This design was run with a modified .lib file in place of the original IHP SG13G2 PDK's. Gate delays, capacitances and power were changed (see the excerpt below), so these are not the results of the original IHP SG13G2. The PDK's .lef, .gds and wire RC files are unchanged.

[src/rtl/mem_arbiter_pkg.sv]
// Shared bus constants for the memory arbiter: FSM encoding, fetch access size
// and default arbitration/timeout parameters.
package mem_arbiter_pkg;

    typedef enum logic [1:0] {
        IDLE    = 2'd0,
        BUSY_IF = 2'd1,
        BUSY_D  = 2'd2
    } arb_state_e;

    // Instruction fetches are always full-word accesses.
    localparam logic [2:0] FETCH_FUNCT3 = 3'b010;

    localparam int DEFAULT_STARVE_LIMIT = 4;
    localparam int DEFAULT_TIMEOUT      = 15;

endpackage

[src/rtl/mem_arbiter_access_timer.sv]
// Wait counter for an outstanding memory access; expired stays high once the
// count reaches TIMEOUT until the timer is cleared.
module access_timer
    import mem_arbiter_pkg::*;
#(
    parameter int TIMEOUT = DEFAULT_TIMEOUT
) (
    input  logic clk,
    input  logic rst,
    input  logic clear,
    input  logic enable,
    output logic expired
);

    localparam int CNT_W = $clog2(TIMEOUT + 1);

    logic [CNT_W-1:0] count_reg;
    logic [CNT_W-1:0] count_next;

    assign expired = (count_reg == CNT_W'(TIMEOUT));

    always_comb begin
        count_next = count_reg;
        if (clear) begin
            count_next = '0;
        end else if (enable && !expired) begin
            count_next = count_reg + CNT_W'(1);
        end
    end

    always_ff @(posedge clk or negedge rst) begin
        if (!rst) begin
            count_reg <= '0;
        end else begin
            count_reg <= count_next;
        end
    end

endmodule

[src/rtl/mem_arbiter.sv]
// Two-port (instruction fetch / data) arbiter onto a single memory port with
// data priority, fetch starvation guard and access timeout. All outputs registered.
module mem_arbiter
    import mem_arbiter_pkg::*;
#(
    parameter int STARVE_LIMIT = DEFAULT_STARVE_LIMIT,
    parameter int TIMEOUT      = DEFAULT_TIMEOUT
) (
    input  logic        clk,
    input  logic        rst,
    input  logic        if_req,
    input  logic [31:0] if_addr,
    output logic        if_gnt,
    output logic        if_rvalid,
    output logic [31:0] if_rdata,
    input  logic        d_req,
    input  logic        d_we,
    input  logic [31:0] d_addr,
    input  logic [31:0] d_wdata,
    input  logic [2:0]  d_funct3,
    output logic        d_gnt,
    output logic        d_rvalid,
    output logic [31:0] d_rdata,
    output logic        err,
    output logic        mem_req,
    output logic        mem_we,
    output logic [31:0] mem_addr,
    output logic [31:0] mem_wdata,
    output logic [2:0]  mem_funct3,
    input  logic        mem_ack,
    input  logic [31:0] mem_rdata
);

    localparam logic [2:0] STARVE_MAX = 3'(STARVE_LIMIT);

    arb_state_e  state_reg, state_next;
    logic [2:0]  starve_reg, starve_next;
    logic        if_gnt_reg, if_gnt_next;
    logic        if_rvalid_reg, if_rvalid_next;
    logic [31:0] if_rdata_reg, if_rdata_next;
    logic        d_gnt_reg, d_gnt_next;
    logic        d_rvalid_reg, d_rvalid_next;
    logic [31:0] d_rdata_reg, d_rdata_next;
    logic        err_reg, err_next;
    logic        mem_req_reg, mem_req_next;
    logic        mem_we_reg, mem_we_next;
    logic [31:0] mem_addr_reg, mem_addr_next;
    logic [31:0] mem_wdata_reg, mem_wdata_next;
    logic [2:0]  mem_funct3_reg, mem_funct3_next;

    logic grant_d;
    logic grant_if;
    logic busy;
    logic expired;

    assign busy = (state_reg != IDLE);

    access_timer #(
        .TIMEOUT (TIMEOUT)
    ) u_access_timer (
        .clk     (clk),
        .rst     (rst),
        .clear   (!busy),
        .enable  (busy && !mem_ack),
        .expired (expired)
    );

    // Data normally wins; a fetch that has watched STARVE_LIMIT data grants goes first.
    always_comb begin
        grant_d  = (state_reg == IDLE) && d_req && !(if_req && (starve_reg == STARVE_MAX));
        grant_if = (state_reg == IDLE) && if_req && !grant_d;
    end

    always_comb begin
        starve_next = starve_reg;
        if (!if_req || grant_if) begin
            starve_next = '0;
        end else if (grant_d && (starve_reg != STARVE_MAX)) begin
            starve_next = starve_reg + 3'd1;
        end
    end

    always_comb begin
        state_next      = state_reg;
        if_gnt_next     = 1'b0;
        if_rvalid_next  = 1'b0;
        if_rdata_next   = if_rdata_reg;
        d_gnt_next      = 1'b0;
        d_rvalid_next   = 1'b0;
        d_rdata_next    = d_rdata_reg;
        err_next        = 1'b0;
        mem_req_next    = mem_req_reg;
        mem_we_next     = mem_we_reg;
        mem_addr_next   = mem_addr_reg;
        mem_wdata_next  = mem_wdata_reg;
        mem_funct3_next = mem_funct3_reg;

        case (state_reg)
            IDLE: begin
                if (grant_d) begin
                    state_next      = BUSY_D;
                    d_gnt_next      = 1'b1;
                    mem_req_next    = 1'b1;
                    mem_we_next     = d_we;
                    mem_addr_next   = d_addr;
                    mem_wdata_next  = d_wdata;
                    mem_funct3_next = d_funct3;
                end else if (grant_if) begin
                    state_next      = BUSY_IF;
                    if_gnt_next     = 1'b1;
                    mem_req_next    = 1'b1;
                    mem_we_next     = 1'b0;
                    mem_addr_next   = if_addr;
                    mem_wdata_next  = '0;
                    mem_funct3_next = FETCH_FUNCT3;
                end
            end
            BUSY_IF, BUSY_D: begin
                // An ack in the expiry cycle still completes normally.
                if (mem_ack || expired) begin
                    state_next      = IDLE;
                    err_next        = !mem_ack;
                    mem_req_next    = 1'b0;
                    mem_we_next     = 1'b0;
                    mem_addr_next   = '0;
                    mem_wdata_next  = '0;
                    mem_funct3_next = '0;
                    if (state_reg == BUSY_IF) begin
                        if_rvalid_next = 1'b1;
                        if_rdata_next  = mem_ack ? mem_rdata : 32'h0;
                    end else begin
                        d_rvalid_next  = 1'b1;
                        d_rdata_next   = mem_ack ? mem_rdata : 32'h0;
                    end
                end
            end
            default: begin
                state_next = IDLE;
            end
        endcase
    end

    always_ff @(posedge clk or negedge rst) begin
        if (!rst) begin
            state_reg      <= IDLE;
            starve_reg     <= '0;
            if_gnt_reg     <= 1'b0;
            if_rvalid_reg  <= 1'b0;
            if_rdata_reg   <= '0;
            d_gnt_reg      <= 1'b0;
            d_rvalid_reg   <= 1'b0;
            d_rdata_reg    <= '0;
            err_reg        <= 1'b0;
            mem_req_reg    <= 1'b0;
            mem_we_reg     <= 1'b0;
            mem_addr_reg   <= '0;
            mem_wdata_reg  <= '0;
            mem_funct3_reg <= '0;
        end else begin
            state_reg      <= state_next;
            starve_reg     <= starve_next;
            if_gnt_reg     <= if_gnt_next;
            if_rvalid_reg  <= if_rvalid_next;
            if_rdata_reg   <= if_rdata_next;
            d_gnt_reg      <= d_gnt_next;
            d_rvalid_reg   <= d_rvalid_next;
            d_rdata_reg    <= d_rdata_next;
            err_reg        <= err_next;
            mem_req_reg    <= mem_req_next;
            mem_we_reg     <= mem_we_next;
            mem_addr_reg   <= mem_addr_next;
            mem_wdata_reg  <= mem_wdata_next;
            mem_funct3_reg <= mem_funct3_next;
        end
    end

    assign if_gnt     = if_gnt_reg;
    assign if_rvalid  = if_rvalid_reg;
    assign if_rdata   = if_rdata_reg;
    assign d_gnt      = d_gnt_reg;
    assign d_rvalid   = d_rvalid_reg;
    assign d_rdata    = d_rdata_reg;
    assign err        = err_reg;
    assign mem_req    = mem_req_reg;
    assign mem_we     = mem_we_reg;
    assign mem_addr   = mem_addr_reg;
    assign mem_wdata  = mem_wdata_reg;
    assign mem_funct3 = mem_funct3_reg;

endmodule

[config.mk]
export PLATFORM = ihp-sg13g2
export DESIGN_NAME = mem_arbiter
export DESIGN_NICKNAME = d
export VERILOG_FILES = /design/src/rtl/mem_arbiter_pkg.sv /design/src/rtl/mem_arbiter_access_timer.sv /design/src/rtl/mem_arbiter.sv
export SDC_FILE = /design/constraint.sdc
export NUM_CORES = 1
export LEC_CHECK = 0
export ABC_AREA = 1
export BUFFER_PORTS_ARGS = -buffer_cell sg13g2_buf_2
export CAP_MARGIN = 25
export CORE_UTILIZATION = 55
export CTS_CLUSTER_SIZE = 4
export DETAILED_ROUTE_END_ITERATION = 10
export GPL_TIMING_DRIVEN = 0
export HOLD_SLACK_MARGIN = 0.06
export LIB_FILES = /design/modified/sg13g2_stdcell_typ_1p20V_25C.lib
export MAX_ROUTING_LAYER = Metal4
export PLACE_DENSITY = 0.88
export SLEW_MARGIN = 0
export SYNTH_ARGS = -nofsm -noshare
export SYNTH_HDL_FRONTEND = slang
export SYNTH_SLANG_ARGS = --single-unit
[constraint.sdc]
create_clock -name clk -period 1.75 [get_ports clk]
set_input_delay 0.35 -clock clk [delete_from_list [all_inputs] [get_ports clk]]
set_output_delay 0.35 -clock clk [all_outputs]
set_load 0.01 [all_outputs]
[ihp-sg13g2_excerpts/config.mk]
# From ihp-sg13g2/config.mk (excerpt)
# The design's config.mk overrides what is set with ?=.
export DONT_USE_CELLS += \
sg13g2_lgcp_1 \
sg13g2_sighold \
sg13g2_slgcp_1 \
sg13g2_dfrbp_2
export IO_PLACER_V ?= Metal2
export IO_PLACER_H ?= Metal3
export MIN_ROUTING_LAYER    ?= Metal2
export MAX_ROUTING_LAYER    ?= Metal5
[ihp-sg13g2_excerpts/tech.lef]
# From ihp-sg13g2/lef/sg13g2_tech.lef (excerpt)
LAYER Metal2
  TYPE ROUTING ;
  DIRECTION VERTICAL ;
  PITCH 0.48 ;
  WIDTH 0.20 ;
END Metal2
LAYER Metal3
  TYPE ROUTING ;
  DIRECTION HORIZONTAL ;
  PITCH 0.42 ;
  WIDTH 0.20 ;
END Metal3
LAYER Metal4
  TYPE ROUTING ;
  DIRECTION VERTICAL ;
  PITCH 0.48 ;
  WIDTH 0.20 ;
END Metal4
LAYER Metal5
  TYPE ROUTING ;
  DIRECTION HORIZONTAL ;
  PITCH 0.42 ;
  WIDTH 0.20 ;
END Metal5
# From ihp-sg13g2/lef/sg13g2_stdcell.lef (excerpt)
SITE CoreSite
  CLASS CORE ;
  SIZE 0.48 BY 3.78 ;
END CoreSite
[ihp-sg13g2_excerpts/setRC.tcl]
# From ihp-sg13g2/setRC.tcl (excerpt)
# Resistance in kohm and capacitance in pF, per um of wire. Final timing uses extracted values instead.
set_layer_rc -layer Metal2 -resistance 2.53519E-03 -capacitance 1.69121E-04
set_layer_rc -layer Metal3 -resistance 1.54329E-03 -capacitance 1.82832E-04
set_layer_rc -layer Metal4 -resistance 6.31424E-04 -capacitance 1.66454E-04
set_layer_rc -layer Metal5 -resistance 6.84051E-04 -capacitance 8.57431E-05
set_wire_rc -signal -resistance 2.07259E-03 -capacitance 1.73072E-04
set_wire_rc -clock -resistance 2.48603E-03 -capacitance 1.44812E-04
[ihp-sg13g2_excerpts/modified/cells.lib]
/* modified .lib: these are not the original PDK's values */
/* An excerpt, not the whole library; the values are the modified ones that the flow read. It holds,
   for a selection of cell families, the type with the most instances after synthesis of the first
   run. It also covers part of the worst setup path after layout of the first run. Some of that
   path's arcs have their delay table, with only the index points near the path's slews and loads.
   The other tables are samples, cut to their first index points. Everything else is left out. */
/* /design/modified/sg13g2_stdcell_typ_1p20V_25C.lib (modified) */
library (sg13g2_stdcell_typ_1p20V_25C) {
  delay_model : table_lookup;
  capacitive_load_unit (1,pf);
  leakage_power_unit : "1pW";
  time_unit : "1ns";
  voltage_unit : "1V";
  nom_voltage : 1.2;
  power_lut_template (POWER_7x7ds1) {
    variable_1 : input_transition_time;
    variable_2 : total_output_net_capacitance;
  }
  lu_table_template (TIMING_DELAY_7x7ds1) {
    variable_1 : input_net_transition;
    variable_2 : total_output_net_capacitance;
  }
  power_lut_template (passive_POWER_7x1ds1) {
    variable_1 : input_transition_time;
  }
  cell (sg13g2_a21oi_1) {
    area : 9.072;
    cell_leakage_power : 91.5816;
    pin (Y) {
      direction : "output";
      function : "!((A1*A2)+B1)";
      max_capacitance : 0.3;
      timing () {
        related_pin : "A1";
        timing_sense : negative_unate;
        timing_type : combinational;
        cell_rise (TIMING_DELAY_7x7ds1) {
          index_1 ("0.0186, 0.0966, 0.174");
          index_2 ("0.001, 0.0234");
          values ( \
            "0.0464411, 0.176916", \
            "0.0719213, 0.20905", \
            "0.0858692, 0.236067" \
          );
        }
      }
    }
    pin (A1) {
      direction : "input";
      capacitance : 0.00247141;
      rise_capacitance : 0.00244845;
      fall_capacitance : 0.00249437;
    }
    pin (A2) {
      direction : "input";
      capacitance : 0.00250058;
      rise_capacitance : 0.00253857;
      fall_capacitance : 0.00246259;
    }
    pin (B1) {
      direction : "input";
      capacitance : 0.0023602;
      rise_capacitance : 0.00241802;
      fall_capacitance : 0.00230239;
    }
  }
  cell (sg13g2_and3_1) {
    area : 12.7008;
    cell_leakage_power : 99.7302;
    pin (X) {
      direction : "output";
      function : "(A*B*C)";
      max_capacitance : 0.3;
      timing () {
        related_pin : "A";
        timing_sense : positive_unate;
        timing_type : combinational;
        cell_rise (TIMING_DELAY_7x7ds1) {
          index_1 ("0.0186, 0.0966, 0.174");
          index_2 ("0.001, 0.0234");
          values ( \
            "0.0899004, 0.165508", \
            "0.1217, 0.197818", \
            "0.144849, 0.222502" \
          );
        }
      }
    }
    pin (A) {
      direction : "input";
      capacitance : 0.00304286;
      rise_capacitance : 0.00303432;
      fall_capacitance : 0.0030514;
    }
    pin (B) {
      direction : "input";
      capacitance : 0.00301729;
      rise_capacitance : 0.00306784;
      fall_capacitance : 0.00296675;
    }
    pin (C) {
      direction : "input";
      capacitance : 0.00302698;
      rise_capacitance : 0.00309193;
      fall_capacitance : 0.00296202;
    }
  }
  cell (sg13g2_buf_4) {
    area : 14.5152;
    cell_leakage_power : 269.883;
    pin (X) {
      direction : "output";
      function : "A";
      max_capacitance : 1.2;
      timing () {
        related_pin : "A";
        timing_sense : positive_unate;
        timing_type : combinational;
        cell_rise (TIMING_DELAY_7x7ds1) {
          index_1 ("0.174, 0.3294");
          index_2 ("0.001, 0.0936, 0.156");
          values ( \
            "0.125021, 0.194774, 0.233163", \
            "0.163694, 0.238169, 0.275587" \
          );
        }
      }
    }
    pin (A) {
      direction : "input";
      capacitance : 0.00436854;
      rise_capacitance : 0.00455386;
      fall_capacitance : 0.00418323;
    }
  }
  cell (sg13g2_dfrbpq_1) {
    area : 48.9888;
    cell_leakage_power : 342.046;
    pin (Q) {
      direction : "output";
      function : "IQ";
      max_capacitance : 0.3;
      timing () {
        related_pin : "CLK";
        timing_sense : non_unate;
        timing_type : rising_edge;
        cell_fall (TIMING_DELAY_7x7ds1) {
          index_1 ("0.0186, 0.0966, 0.174");
          index_2 ("0.001, 0.0234");
          values ( \
            "0.148114, 0.200753", \
            "0.184218, 0.236979", \
            "0.20849, 0.261223" \
          );
        }
      }
    }
    pin (CLK) {
      direction : "input";
      capacitance : 0.00271429;
      rise_capacitance : 0.00290996;
      fall_capacitance : 0.002486;
      internal_power () {
        rise_power (passive_POWER_7x1ds1) {
          index_1 ("0.0186, 0.0966");
          values ( \
            "0.0118201, 0.0114067" \
          );
        }
      }
    }
    pin (D) {
      direction : "input";
      capacitance : 0.00139123;
      rise_capacitance : 0.00138134;
      fall_capacitance : 0.00140113;
    }
    pin (RESET_B) {
      direction : "input";
      capacitance : 0.00498493;
      rise_capacitance : 0.00499466;
      fall_capacitance : 0.00497681;
    }
    ff (IQ,IQN) {
      clear : "RESET_B'";
      clocked_on : "CLK";
      next_state : "D";
    }
  }
  cell (sg13g2_inv_1) {
    area : 5.4432;
    cell_leakage_power : 65.5233;
    pin (Y) {
      direction : "output";
      function : "!(A)";
      max_capacitance : 0.3;
    }
    pin (A) {
      direction : "input";
      capacitance : 0.00260938;
      rise_capacitance : 0.00265647;
      fall_capacitance : 0.0025623;
    }
  }
  cell (sg13g2_inv_2) {
    area : 7.2576;
    pin (Y) {
      direction : "output";
      function : "!(A)";
      max_capacitance : 0.6;
      timing () {
        related_pin : "A";
        timing_sense : negative_unate;
        timing_type : combinational;
        cell_rise (TIMING_DELAY_7x7ds1) {
          index_1 ("0.0186, 0.0966, 0.174");
          index_2 ("0.001, 0.0468");
          values ( \
            "0.0116232, 0.0547964", \
            "0.0218813, 0.0823654", \
            "0.0268622, 0.104068" \
          );
        }
      }
    }
    pin (A) {
      direction : "input";
      capacitance : 0.00516414;
      rise_capacitance : 0.00525652;
      fall_capacitance : 0.00507175;
    }
  }
  cell (sg13g2_nand2_1) {
    area : 7.2576;
    cell_leakage_power : 112.119;
    pin (Y) {
      direction : "output";
      function : "!(A*B)";
      max_capacitance : 0.3;
      timing () {
        related_pin : "A";
        timing_sense : negative_unate;
        timing_type : combinational;
        cell_fall (TIMING_DELAY_7x7ds1) {
          index_1 ("0.0186, 0.0966, 0.174");
          index_2 ("0.001, 0.0234");
          values ( \
            "0.0304508, 0.125383", \
            "0.0534605, 0.167255", \
            "0.0664304, 0.20321" \
          );
        }
      }
      internal_power () {
        related_pin : "B";
        rise_power (POWER_7x7ds1) {
          index_1 ("0.0186, 0.0966");
          index_2 ("0.001, 0.0234");
          values ( \
            "0.00266623, 0.00286789", \
            "0.00245771, 0.00268182" \
          );
        }
      }
    }
    pin (A) {
      direction : "input";
      capacitance : 0.0032611;
      rise_capacitance : 0.00330823;
      fall_capacitance : 0.00321397;
    }
    pin (B) {
      direction : "input";
      capacitance : 0.00336528;
      rise_capacitance : 0.00349851;
      fall_capacitance : 0.00323203;
    }
  }
  cell (sg13g2_nor2_1) {
    area : 7.2576;
    cell_leakage_power : 96.1913;
    pin (Y) {
      direction : "output";
      function : "!(A+B)";
      max_capacitance : 0.3;
    }
    pin (A) {
      direction : "input";
      capacitance : 0.00352719;
      rise_capacitance : 0.00349413;
      fall_capacitance : 0.00356025;
    }
    pin (B) {
      direction : "input";
      capacitance : 0.00338611;
      rise_capacitance : 0.00347161;
      fall_capacitance : 0.00330059;
    }
  }
  cell (sg13g2_nor3_1) {
    area : 9.072;
    pin (Y) {
      direction : "output";
      function : "!(A+B+C)";
      max_capacitance : 0.3;
      timing () {
        related_pin : "B";
        timing_sense : negative_unate;
        timing_type : combinational;
        cell_rise (TIMING_DELAY_7x7ds1) {
          index_1 ("0.0186, 0.0966, 0.174");
          index_2 ("0.001, 0.0234");
          values ( \
            "0.0627693, 0.237745", \
            "0.084905, 0.263027", \
            "0.0989322, 0.286117" \
          );
        }
      }
    }
    pin (A) {
      direction : "input";
      capacitance : 0.00349274;
      rise_capacitance : 0.00344535;
      fall_capacitance : 0.00354011;
    }
    pin (B) {
      direction : "input";
      capacitance : 0.00350582;
      rise_capacitance : 0.00349467;
      fall_capacitance : 0.00351698;
    }
    pin (C) {
      direction : "input";
      capacitance : 0.00336256;
      rise_capacitance : 0.00345237;
      fall_capacitance : 0.00327275;
    }
  }
  cell (sg13g2_o21ai_1) {
    area : 9.072;
    cell_leakage_power : 81.0496;
    pin (Y) {
      direction : "output";
      function : "!((A1+A2)*B1)";
      max_capacitance : 0.3;
      timing () {
        related_pin : "A1";
        timing_sense : negative_unate;
        timing_type : combinational;
        cell_rise (TIMING_DELAY_7x7ds1) {
          index_1 ("0.0186, 0.0966");
          index_2 ("0.001, 0.0234, 0.039");
          values ( \
            "0.0681783, 0.2281, 0.337604", \
            "0.0972553, 0.261153, 0.370945" \
          );
        }
      }
      internal_power () {
        related_pin : "B1";
        rise_power (POWER_7x7ds1) {
          index_1 ("0.0186, 0.0966, 0.174");
          index_2 ("0.001, 0.0234, 0.039");
          values ( \
            "0.00182971, 0.00238457, 0.00237633", \
            "0.00166401, 0.00212956, 0.00217166", \
            "0.00182421, 0.00197327, 0.00212059" \
          );
        }
      }
    }
    pin (A1) {
      direction : "input";
      capacitance : 0.00273096;
      rise_capacitance : 0.00280599;
      fall_capacitance : 0.00265593;
    }
    pin (A2) {
      direction : "input";
      capacitance : 0.00270589;
      rise_capacitance : 0.00285731;
      fall_capacitance : 0.00255446;
    }
    pin (B1) {
      direction : "input";
      capacitance : 0.0025998;
      rise_capacitance : 0.00267269;
      fall_capacitance : 0.00252691;
    }
  }
  cell (sg13g2_or2_1) {
    area : 9.072;
    cell_leakage_power : 118.342;
    pin (X) {
      direction : "output";
      function : "(A+B)";
      max_capacitance : 0.3;
      timing () {
        related_pin : "A";
        timing_sense : positive_unate;
        timing_type : combinational;
        cell_rise (TIMING_DELAY_7x7ds1) {
          index_1 ("0.0186, 0.0966");
          index_2 ("0.001, 0.0234");
          values ( \
            "0.032129, 0.0697344", \
            "0.0533123, 0.091216" \
          );
        }
      }
    }
    pin (A) {
      direction : "input";
      capacitance : 0.00192563;
      rise_capacitance : 0.00191825;
      fall_capacitance : 0.00193299;
    }
    pin (B) {
      direction : "input";
      capacitance : 0.00179175;
      rise_capacitance : 0.00183219;
      fall_capacitance : 0.00175131;
    }
  }
  cell (sg13g2_xnor2_1) {
    area : 14.5152;
    cell_leakage_power : 146.075;
    pin (Y) {
      direction : "output";
      function : "!(A^B)";
      max_capacitance : 0.3;
      timing () {
        related_pin : "A";
        timing_sense : non_unate;
        timing_type : combinational;
        cell_rise (TIMING_DELAY_7x7ds1) {
          index_1 ("0.0186, 0.0966, 0.174");
          index_2 ("0.001, 0.0234, 0.039");
          values ( \
            "0.0505884, 0.173366, 0.257003", \
            "0.0762022, 0.203282, 0.287257", \
            "0.0921139, 0.229121, 0.313822" \
          );
        }
      }
    }
    pin (A) {
      direction : "input";
      capacitance : 0.004385;
      rise_capacitance : 0.00441088;
      fall_capacitance : 0.00435911;
    }
    pin (B) {
      direction : "input";
      capacitance : 0.00396888;
      rise_capacitance : 0.0039855;
      fall_capacitance : 0.00395227;
    }
  }
}
Results with the modified .lib:
* The excerpt's cells in the synthesized netlist of the first run
** Cells by type
- nand2_1 :: number 222, area 1611.2 um2
- dfrbpq_1 :: number 147, area 7201.4 um2
- nor2_1 :: number 76, area 551.6 um2
- o21ai_1 :: number 67, area 607.8 um2
- or2_1 :: number 47, area 426.4 um2
- inv_1 :: number 32, area 174.2 um2
- buf_4 :: number 18, area 261.3 um2
- a21oi_1 :: number 5, area 45.4 um2
- nor3_1 :: number 4, area 36.3 um2
- inv_2 :: number 2, area 14.5 um2
- xnor2_1 :: number 1, area 14.5 um2
- and3_1 :: number 1, area 12.7 um2
- other types (12) :: number 130, area 1545.9 um2
- all cells :: number 752, area 12503.0 um2

* Worst setup path after layout of the first run, arc by arc
With extracted wires. A load is pins plus wire; the timer also models wire resistance, so a delay can differ from the table's value at that load.
** Launch
- Kind :: register to register
- Clock arrival at the launching flip-flop :: 0.3345 ns
** Arc by arc
- dfrbpq_1 :: timing arc CLK to Q, edges rise to fall, wire delay to the input 0.0000 ns, slew at the input 0.0212 ns, load 0.0178 pF, cell delay 0.1887 ns, arrival at the output 0.5232 ns
- inv_2 :: timing arc A to Y, edges fall to rise, wire delay to the input 0.0000 ns, slew at the input 0.0599 ns, load 0.0188 pF, cell delay 0.0373 ns, arrival at the output 0.5606 ns
- nand2_1 :: timing arc B to Y, edges rise to fall, wire delay to the input 0.0001 ns, slew at the input 0.0330 ns, load 0.0048 pF, cell delay 0.0565 ns, arrival at the output 0.6171 ns
- buf_4 :: timing arc A to X, edges fall to fall, wire delay to the input 0.0000 ns, slew at the input 0.0412 ns, load 0.0104 pF, cell delay 0.0702 ns, arrival at the output 0.6874 ns
- buf_1 :: timing arc A to X, edges fall to fall, wire delay to the input 0.0000 ns, slew at the input 0.0208 ns, load 0.0324 pF, cell delay 0.1133 ns, arrival at the output 0.8007 ns
- nor3_1 :: timing arc B to Y, edges fall to rise, wire delay to the input 0.0003 ns, slew at the input 0.0931 ns, load 0.0044 pF, cell delay 0.1105 ns, arrival at the output 0.9115 ns
- buf_2 :: timing arc A to X, edges rise to rise, wire delay to the input 0.0000 ns, slew at the input 0.0857 ns, load 0.0658 pF, cell delay 0.1626 ns, arrival at the output 1.0741 ns
- buf_8 :: timing arc A to X, edges rise to rise, wire delay to the input 0.0022 ns, slew at the input 0.1232 ns, load 0.0312 pF, cell delay 0.1003 ns, arrival at the output 1.1766 ns
- buf_1 :: timing arc A to X, edges rise to rise, wire delay to the input 0.0003 ns, slew at the input 0.0289 ns, load 0.0590 pF, cell delay 0.1919 ns, arrival at the output 1.3688 ns
- buf_4 :: timing arc A to X, edges rise to rise, wire delay to the input 0.0002 ns, slew at the input 0.2152 ns, load 0.0149 pF, cell delay 0.1459 ns, arrival at the output 1.5149 ns
- buf_1 :: timing arc A to X, edges rise to rise, wire delay to the input 0.0002 ns, slew at the input 0.0359 ns, load 0.0380 pF, cell delay 0.1434 ns, arrival at the output 1.6584 ns
- nand2_1 :: timing arc A to Y, edges rise to fall, wire delay to the input 0.0010 ns, slew at the input 0.1409 ns, load 0.0062 pF, cell delay 0.0901 ns, arrival at the output 1.7495 ns
- nand2_1 :: timing arc B to Y, edges fall to rise, wire delay to the input 0.0001 ns, slew at the input 0.0660 ns, load 0.0023 pF, cell delay 0.0468 ns, arrival at the output 1.7963 ns
** At the end point
- Data arrival time :: 1.7963 ns
- Data required time :: 1.9766 ns
- Setup slack :: 0.1803 ns

Results with the modified .lib:
==> results of run 1 <==
==> per-layer routing <==
metal	GRT usage, %	part of all wire, %	vias up
Metal1	-	-	3341
Metal2	34.0	52	3201
Metal5	-	0	-
Metal4	0.716	6.0	0
Metal3	19.3	42	300
==> critical path, delay by kind of cell, from the launching register on <==
| family | cells | cell delay [ns] |
|---|---|---|
| flip-flops | 1 | 0.19 |
| AND/OR/NAND/NOR | 4 | 0.31 |
| buffers and inverters | 8 | 0.96 |
==> per-stage QoR <==
| stage | total power, uW | setup TNS, ns |
|---|---|---|
| 2_1_floorplan | 9800 | 0 |
| 3_3_place_gp | 11700 | -45.78 |
| 3_5_place_dp | 12100 | 0 |
| 4_1_cts | 17400 | 0 |
| 5_1_grt | 18000 | 0 |
| 6_report | 17300 | 0 |
==> synthesized netlist by cell type, drive strengths merged <==
cell | count | share of area (%)
nand2 | 223 | 13
dfrbpq | 147 | 58
nor2 | 80 | 4.8
o21ai | 67 | 4.9
buf | 50 | 5.0
or2 | 47 | 3.4
inv | 34 | 1.5
nor2b | 33 | 2.4
or4 | 32 | 3.7
or3 | 20 | 2.0
nor3 | 8 | 0.81
a21oi | 5 | 0.36
a21o | 2 | 0.20
a221oi | 1 | 0.12
and3 | 1 | 0.10
nand3 | 1 | 0.073
xnor2 | 1 | 0.12
==> worst max-delay path by stage <==
| stage | from | end | slack, ns | cells after the start |
|---|---|---|---|---|
| after detailed placement | if_req | mem_wdata[10]$_DFFE_PN0P_ | 0.11 | 11 |
| after global placement | rst | d_rdata[18]$_DFFE_PN0P_ | -0.37 | 1 |
| after CTS | state_reg[1]$_DFFE_PN0P_ | mem_wdata[9]$_DFFE_PN0P_ | 0.17 | 12 |
| final | state_reg[1]$_DFFE_PN0P_ | mem_wdata[10]$_DFFE_PN0P_ | 0.18 | 12 |
| after global routing | state_reg[1]$_DFFE_PN0P_ | mem_wdata[9]$_DFFE_PN0P_ | 0.04 | 12 |
| after floorplan | mem_ack | mem_addr[10]$_DFFE_PN0P_ | 0.67 | 8 |
==> logic make-up (layout without fill, tap and decap cells) <==
group           count (synthesis)  count (layout)  share of synthesized area (%)
buf+inv                        84             493                           6.47
compound gates                 75              75                           5.54
xor+xnor                        1               1                          0.116
flops                         147             147                           57.6
simple gates                  445             445                           30.3
==> power groups by stage <==
stage               sequential (uW)  combinational [uW]  clock, uW
floorplan                      7470                2330          0
global placement               7290                4450          0
CTS                            7300                4870       5190
global route                   7390                5260       5350
detailed placement             7300                4800          0
finish                         7310                4860       5170
==> area by class of cell <==
type,instances,area [um^2]
plain buffers,50,621
clock buffers,62,1600
fillers,894,5030
inverters,34,189
multi-input cells,521,4490
flip-flops and latches,147,7200
repair buffers,347,3010
==> impl_metrics.ini, run 1 <==
[worst_setup_path]
crit_type = reg -> reg
critPathMaxFanout = 8
r2r_start = state_reg[1]$_DFFE_PN0P_
required_ns = 1.98
start_kind = register
regToRegSetupSlack_ns = 0.18
rr_worst_depth = 12
cp_slowest_stage_delay_ns = 0.19
crit_path_top_delay_cell = dfrbpq_1
r2r_end = mem_wdata[10]$_DFFE_PN0P_
worstSetupEndpointType = register
worstPathArrival_ns = 1.80
crit_chain = inv_2 > nand2_1 > buf_4 > buf_1 > nor3_1 > buf_2 > buf_8 > buf_1 > buf_4 > buf_1 > nand2_1 > nand2_1

[clock_network]
clockBufferDepth = 3
postCtsHoldBufs = 0
cts_setup_buffers = 0
cts_tree = done
clk_pin_slew_ns = 0.02
numClockSinks = 147
htreeDepth = 5
cts_made_buffers = 49
insertion_delay_ns = 0.35
cts-root-buf = buf_8
cts.repair.resized = 0

[synth]
postSynthAreaPerCell_um2 = 16.6
synth_warnings = 1
ys_seq_area_share_pct = 57.6
ys_types = 24
synth_fp_nets = 889
netlist_instances = 752
netlist_area_mm2 = 0.0125
ys_ff_latch = 147

[finish]
drive_gt1_share_pct = 31.4
layout_commonest_cell = buf_2
finish.instance_area_mm2 = 0.0171
nNetsFinal = 1287
diodes = 0
synthToLayoutAreaGrowth_pct = 36.9
fin_cells = 1161
post-route-util_pct = 77.3
mostFrequentLayoutCells = buf_2 (280), nand2_1 (222), dfrbpq_1 (147)

[sta]
drv_slew = 0
drv_fanout = 1
relSlewSlack_pct = 85.0
period_minus_slack_ns = 1.57
worstMarginPinSlew_ns = 0.376
max_freq_mhz = 637
finalCritPeriodShare_pct = 89.7
rsz0062_at_grt = false
hold_ws_ns = 0.165
hold_viol = 0
worst_clock_skew_ns = 0.0108
finalSetupViolations = 0
setup_slack_ns = 0.180

[drt]
drc = 0
wl_per_cell_um = 29.6
drtPass1Iterations = 5
drt-metal2-wl_um = 17800
wl_metal4_um = 2060
via_count = 6842
antenna_left = 0
wl_metal3_um = 14400
totalWireLength_um = 34300
vias_per_cell = 5.89
first_iter_violations = 588

[hold_path]
hp-start = d_wdata[28]
hold_depth = 3
min_path_type = in -> reg
worstHoldEndpoint = mem_wdata[28]$_DFFE_PN0P_

[power_and_ir_drop]
combPwrFrac_pct = 28.0
seqPwrFrac_pct = 42.1
power.switching_uw = 4010
swShare_pct = 23.1
p_int_uw = 13300
p_leak_uw = 0.436
max-vdd-ir-drop_uv = 17700
power_density_mw_per_mm2 = 1010
power.share.clock_pct = 29.8

[place]
dpl-instance-area_mm2 = 0.0155
post-place-cells = 1099
gp_congestion = 0.733
dpl_worst_slack_ns = 0.114
io_buffers = 273
place_hpwl_um = 26100

[grt]
grt_overflow_total = 0
antenna_found_initial = 0
grt.total_usage_pct = 18.1
grt_max_degree = 17
grt_pass1_wl_um = 50300
grt_pass1_vias = 6778

[floorplan]
die_h_um = 186
tap_cells = 0
fp.dieW_um = 186
io_pins = 275
fp-row-count = 39
die_area_mm2 = 0.0345
coreArea_mm2 = 0.0221
start_util_pct = 56.5

[flow_run]
cap_violations = 0

[run_status]
status = finished with violations
violations = max-fanout violations
No activity file was read; power rests on OpenSTA's default activity.
==> inputs of run 2 (changes only) <==
--- a/config.mk
+++ b/config.mk
@@ -16,6 +16,7 @@
 export LIB_FILES = /design/modified/sg13g2_stdcell_typ_1p20V_25C.lib
 export MAX_ROUTING_LAYER = Metal4
 export PLACE_DENSITY = 0.88
+export SETUP_SLACK_MARGIN = 0.3
 export SLEW_MARGIN = 0
 export SYNTH_ARGS = -nofsm -noshare
 export SYNTH_HDL_FRONTEND = slang
Results with the modified .lib:
==> impl_metrics.ini, run 2 (synthesis gave the netlist of run 1 again) <==
[place]
post-place-cells = 1099
gp_congestion = 0.733
dpl-instance-area_mm2 = 0.0155
io_buffers = 273
place_hpwl_um = 26100

[grt]
grt_pass1_wl_um = 50300
grt_pass1_vias = 6778
antenna_found_initial = 0
grt_overflow_total = 0
grt.total_usage_pct = 18.1
grt_max_degree = 17

[worst_setup_path]
worstPathArrival_ns = 1.58
start_kind = register
required_ns = 1.96
worstSetupEndpointType = register
crit_type = reg -> reg
critPathMaxFanout = 8

[clock_network]
clk_pin_slew_ns = 0.02
htreeDepth = 5
cts_made_buffers = 49
cts-root-buf = buf_8
numClockSinks = 147
clockBufferDepth = 3
insertion_delay_ns = 0.35
cts_tree = done

[sta]
period_minus_slack_ns = 1.37
worst_clock_skew_ns = 0.0120
finalCritPeriodShare_pct = 78.5
rsz0062_at_grt = true
max_freq_mhz = 728
worstMarginPinSlew_ns = 0.222
drv_fanout = 1
hold_viol = 0
relSlewSlack_pct = 91.1
drv_slew = 0
finalSetupViolations = 0

[drt]
wl_metal4_um = 2100
drc = 0
wl_per_cell_um = 29.6
via_count = 6830
antenna_left = 0
wl_metal3_um = 14300
totalWireLength_um = 34500
vias_per_cell = 5.87
drtPass1Iterations = 5
first_iter_violations = 601
drt-metal2-wl_um = 18000

[floorplan]
io_pins = 275
fp.dieW_um = 186
fp-row-count = 39
start_util_pct = 56.5
coreArea_mm2 = 0.0221
die_area_mm2 = 0.0345
die_h_um = 186
tap_cells = 0

[finish]
drive_gt1_share_pct = 32.0
mostFrequentLayoutCells = buf_2 (284), nand2_1 (222), dfrbpq_1 (147)
finish.instance_area_mm2 = 0.0172
synthToLayoutAreaGrowth_pct = 37.4
layout_commonest_cell = buf_2
diodes = 0
fin_cells = 1164
nNetsFinal = 1290

[hold_path]
min_path_type = in -> reg

[power_and_ir_drop]
max-vdd-ir-drop_uv = 17900
finalPower_uw = 17400
p_leak_uw = 0.433
power_density_mw_per_mm2 = 1010

[flow_run]
cap_violations = 0

[run_status]
violations = max-fanout violations
status = finished with violations
## run 2: changes by cell type in the layout (fill, tap and decap cells not counted), sizes merged
| cell | change |
|---|---|
| buf | +3 |
## run 2: critical path, cell delays in order (launching register included)
cell	delay (ns)
dfrbpq_1	0.17
nand2_1	0.08
nor3_2	0.06
inv_1	0.04
nand2_2	0.07
nand2_1	0.06
buf_4	0.09
buf_1	0.17
buf_4	0.14
buf_1	0.17
nand2_1	0.12
o21ai_1	0.07
## run 2: layer usage
metal   part of all wire (%)  global-route usage [%]
Metal2                    52                    34.1
Metal3                    42                    19.3
Metal4                   6.1                   0.716
Metal5                     0                       -
## run 2: stage by stage
stage | utilization (%) | hold slack [ns] | setup TNS [ns] | worst slack, ns
floorplan | - | 0.249 | 0 | 0.675
global placement | 67.6 | 0.264 | -45.78 | -0.375
detailed placement | 70.1 | 0.273 | 0 | 0.114
CTS | 77.3 | 0.150 | 0 | 0.346
global route | 77.5 | 0.136 | 0 | 0.293
finish | 77.5 | 0.165 | 0 | 0.377
## run 2: worst paths after layout
path                       depth (start not counted)                                     from  slack [ns]                         to
setup / recovery                                  11  u_access_timer.count_reg[1]$_DFFE_PN0P_        0.38   if_rdata[17]$_DFFE_PN0P_
hold / removal                                     3                              d_wdata[28]        0.16  mem_wdata[28]$_DFFE_PN0P_
setup reg to reg                                  11  u_access_timer.count_reg[1]$_DFFE_PN0P_        0.38   if_rdata[17]$_DFFE_PN0P_
hold reg to reg                                    2                       mem_we$_DFFE_PN0P_        0.28         mem_we$_DFFE_PN0P_
max in group asynchronous                          5                                      rst        0.73    d_rdata[14]$_DFFE_PN0P_
min in group asynchronous                          3                                      rst        0.46    if_rdata[3]$_DFFE_PN0P_
## run 2: final cells by class
cell class	instances	area (um^2)
Timing Repair Buffer	350	3070
Clock buffer	62	1600
Sequential cell	147	7200
Buffer	50	626
Fill cell	890	4970
Multi-Input combinational cell	521	4490
Inverter	34	189
## run 2: repair_timing
item	in CTS	in global routing
hold buffers	0	0
cloned	0	0
setup buffers	0	3
pin swaps	0	1
resized for setup	5	3
endpoints found under the setup margin	24	55
## run 2: power by group
| group | total, uW | switching [uW] | internal, uW |
|---|---|---|---|
| clock network | 5170 | 1260 | 3910 |
| logic | 4940 | 2290 | 2650 |
| registers | 7310 | 474 | 6830 |
| total | 17400 | 4030 | 13400 |
==> inputs of run 3 (changes only) <==
--- a/config.mk
+++ b/config.mk
@@ -5,17 +5,17 @@
 export SDC_FILE = /design/constraint.sdc
 export NUM_CORES = 1
 export LEC_CHECK = 0
-export ABC_AREA = 1
+export ABC_AREA = 0
 export BUFFER_PORTS_ARGS = -buffer_cell sg13g2_buf_2
 export CAP_MARGIN = 25
-export CORE_UTILIZATION = 55
+export CORE_UTILIZATION = 45
 export CTS_CLUSTER_SIZE = 4
 export DETAILED_ROUTE_END_ITERATION = 10
 export GPL_TIMING_DRIVEN = 0
 export HOLD_SLACK_MARGIN = 0.06
 export LIB_FILES = /design/modified/sg13g2_stdcell_typ_1p20V_25C.lib
 export MAX_ROUTING_LAYER = Metal4
-export PLACE_DENSITY = 0.88
+export PLACE_DENSITY = 0.78
 export SETUP_SLACK_MARGIN = 0.3
 export SLEW_MARGIN = 0
 export SYNTH_ARGS = -nofsm -noshare
==> constraint.sdc (replaced) <==
create_clock -name clk -period 1.23 [get_ports clk]
set_input_delay 0.246 -clock clk [delete_from_list [all_inputs] [get_ports clk]]
set_output_delay 0.246 -clock clk [all_outputs]
set_load 0.01 [all_outputs]
Results with the modified .lib:
==> impl_metrics.ini, run 3 <==
[run_status]
status = finished with violations
violations = max-fanout violations, negative setup slack

[sta]
hold_ws_ns = 0.0750
finalCritPeriodShare_pct = 103
rsz0062_at_grt = true
worstMarginPinSlew_ns = 0.214
setup_tns_ns = -0.164
max_freq_mhz = 792
setup_slack_ns = -0.0330
period_minus_slack_ns = 1.26
drv_fanout = 1
relSlewSlack_pct = 91.5
hold_viol = 0
worst_clock_skew_ns = 0.00769
drv_slew = 0
finalSetupViolations = 13

[synth]
postSynthAreaPerCell_um2 = 18.0
ys_types = 27
netlist_area_mm2 = 0.0120
synth.most_common_cell = dfrbpq_1
ys_ff_latch = 147
netlist_instances = 668
ys_seq_area_share_pct = 60.0
synthTopCellsByArea = dfrbpq_1 (60%), o21ai_1 (7.9%), nand3_1 (7.7%), nand2_1 (6.2%), nand3b_1 (3.6%)
synth_commonest_cells = dfrbpq_1 (147), o21ai_1 (104), nand2_1 (102), nand3_1 (102), inv_1 (43)
synth_warnings = 1
yosysTopAreaCellShare_pct = 60.0
ys.flop_type = dfrbpq_1
synth_top_cell_by_area = dfrbpq_1
synth_fp_nets = 805

[clock_network]
clk_pin_slew_ns = 0.02
htreeDepth = 5
cts_tree = done
cts-root-buf = buf_8
numClockSinks = 147
clockBufferDepth = 3
insertion_delay_ns = 0.34
cts_made_buffers = 49

[finish]
nNetsFinal = 1285
fin_cells = 1159
layout_commonest_cell = buf_2
drive_gt1_share_pct = 45.6
diodes = 0
mostFrequentLayoutCells = buf_2 (311), dfrbpq_1 (137), o21ai_1 (104)
synthToLayoutAreaGrowth_pct = 65.0

[place]
place_hpwl_um = 25900
post-place-cells = 1018
io_buffers = 273
gp_congestion = 0.756
dpl_worst_slack_ns = -0.578

[grt]
grt_overflow_total = 0
grt_max_degree = 17
grt_pass1_vias = 7044
grt_pass1_wl_um = 53200
grt.total_usage_pct = 16.6
antenna_found_initial = 0

[drt]
antenna_left = 0
totalWireLength_um = 37200
vias_per_cell = 5.93
first_iter_violations = 412
drc = 0
drtPass1Iterations = 5
wl_per_cell_um = 32.1
via_count = 6868

[flow_run]
cap_violations = 0

[hold_path]
hold_depth = 3
min_path_type = in -> reg

[worst_setup_path]
rr_worst_depth = 10
worstPathArrival_ns = 1.48
start_kind = register
required_ns = 1.45
worstSetupEndpointType = register
critPathMaxFanout = 7
crit_type = reg -> reg

[floorplan]
tap_cells = 0
die_area_mm2 = 0.0393
die_h_um = 198
io_pins = 275
fp-row-count = 42
coreArea_mm2 = 0.0258
fp.dieW_um = 198
start_util_pct = 46.4

[power_and_ir_drop]
power_density_mw_per_mm2 = 1260
finalPower_uw = 24900
p_leak_uw = 0.570
max-vdd-ir-drop_uv = 13600
## run 3: final timing paths
check,startpoint,endpoint,slack [ns]
worst min-delay path,d_wdata[30],mem_wdata[30]$_DFFE_PN0P_,0.08
min in group asynchronous,rst,if_rdata[9]$_DFFE_PN0P_,0.36
worst max-delay path,u_access_timer.count_reg[0]$_DFFE_PN0P_,mem_wdata[27]$_DFFE_PN0P_,-0.03
worst min register to register,mem_funct3[0]$_DFFE_PN0P_,mem_funct3[0]$_DFFE_PN0P_,0.27
max in group asynchronous,rst,mem_addr[7]$_DFFE_PN0P_,0.35
worst max register to register,u_access_timer.count_reg[0]$_DFFE_PN0P_,mem_wdata[27]$_DFFE_PN0P_,-0.03
## run 3: where the power goes
group	switching (uW)	total, uW	internal (uW)
Clock	1820	7380	5560
Sequential	764	10300	9490
Combinational	2750	7290	4540
## run 3: cells by family after synthesis
logic type	Yosys count	share of synthesized area [%]
compound gates	117	9.03
simple gates	296	22.3
xor+xnor	1	0.121
flops	147	60.0
mux	2	0.318
buf+inv	105	8.20
## run 3: per-layer routing
| layer | GRT usage, % | routed length [um] | vias up | share of wire [%] |
|---|---|---|---|---|
| Metal1 | - | - | 3377 | - |
| Metal2 | 30.0 | 19700 | 3290 | 53 |
| Metal3 | 19.0 | 16300 | 201 | 44 |
| Metal4 | 0 | 1120 | 0 | 3.0 |
| Metal5 | - | 0 | - | 0 |
## run 3: worst max-delay path, stage by stage (launching register included)
cell      delay, ns
dfrbpq_2       0.18
nand4_1        0.16
a221oi_1       0.24
buf_4          0.16
or2_2          0.07
buf_16         0.06
buf_16         0.06
buf_16         0.06
buf_16         0.06
buf_8          0.05
o21ai_1        0.04
## run 3: stage by stage
step	utilization (%)	area (um^2)
CTS	73.9	19100
floorplan	-	12300
finish	76.6	19800
global route	76.6	19800
global placement	57.2	14800
detailed placement	59.3	15300
## run 3: final cells by class
| cell class | count | area (um^2) |
|---|---|---|
| sequential | 147 | 7220 |
| multi-input combinational | 416 | 4070 |
| inverter | 43 | 241 |
| fill | 990 | 6050 |
| buffer | 62 | 1270 |
| timing repair buffer | 429 | 5380 |
| clock buffer | 62 | 1600 |
## run 3: repair_timing
| action | 4_1_cts | 5_1_grt |
|---|---|---|
| hold buffers | 27 | 0 |
| pin swaps | 14 | 23 |
| hold endpoints to repair | 27 | 0 |
| endpoints found under the setup margin | 174 | 160 |
| resized for setup | 189 | 71 |
| setup buffers | 34 | 18 |
| gates cloned | 0 | 0 |
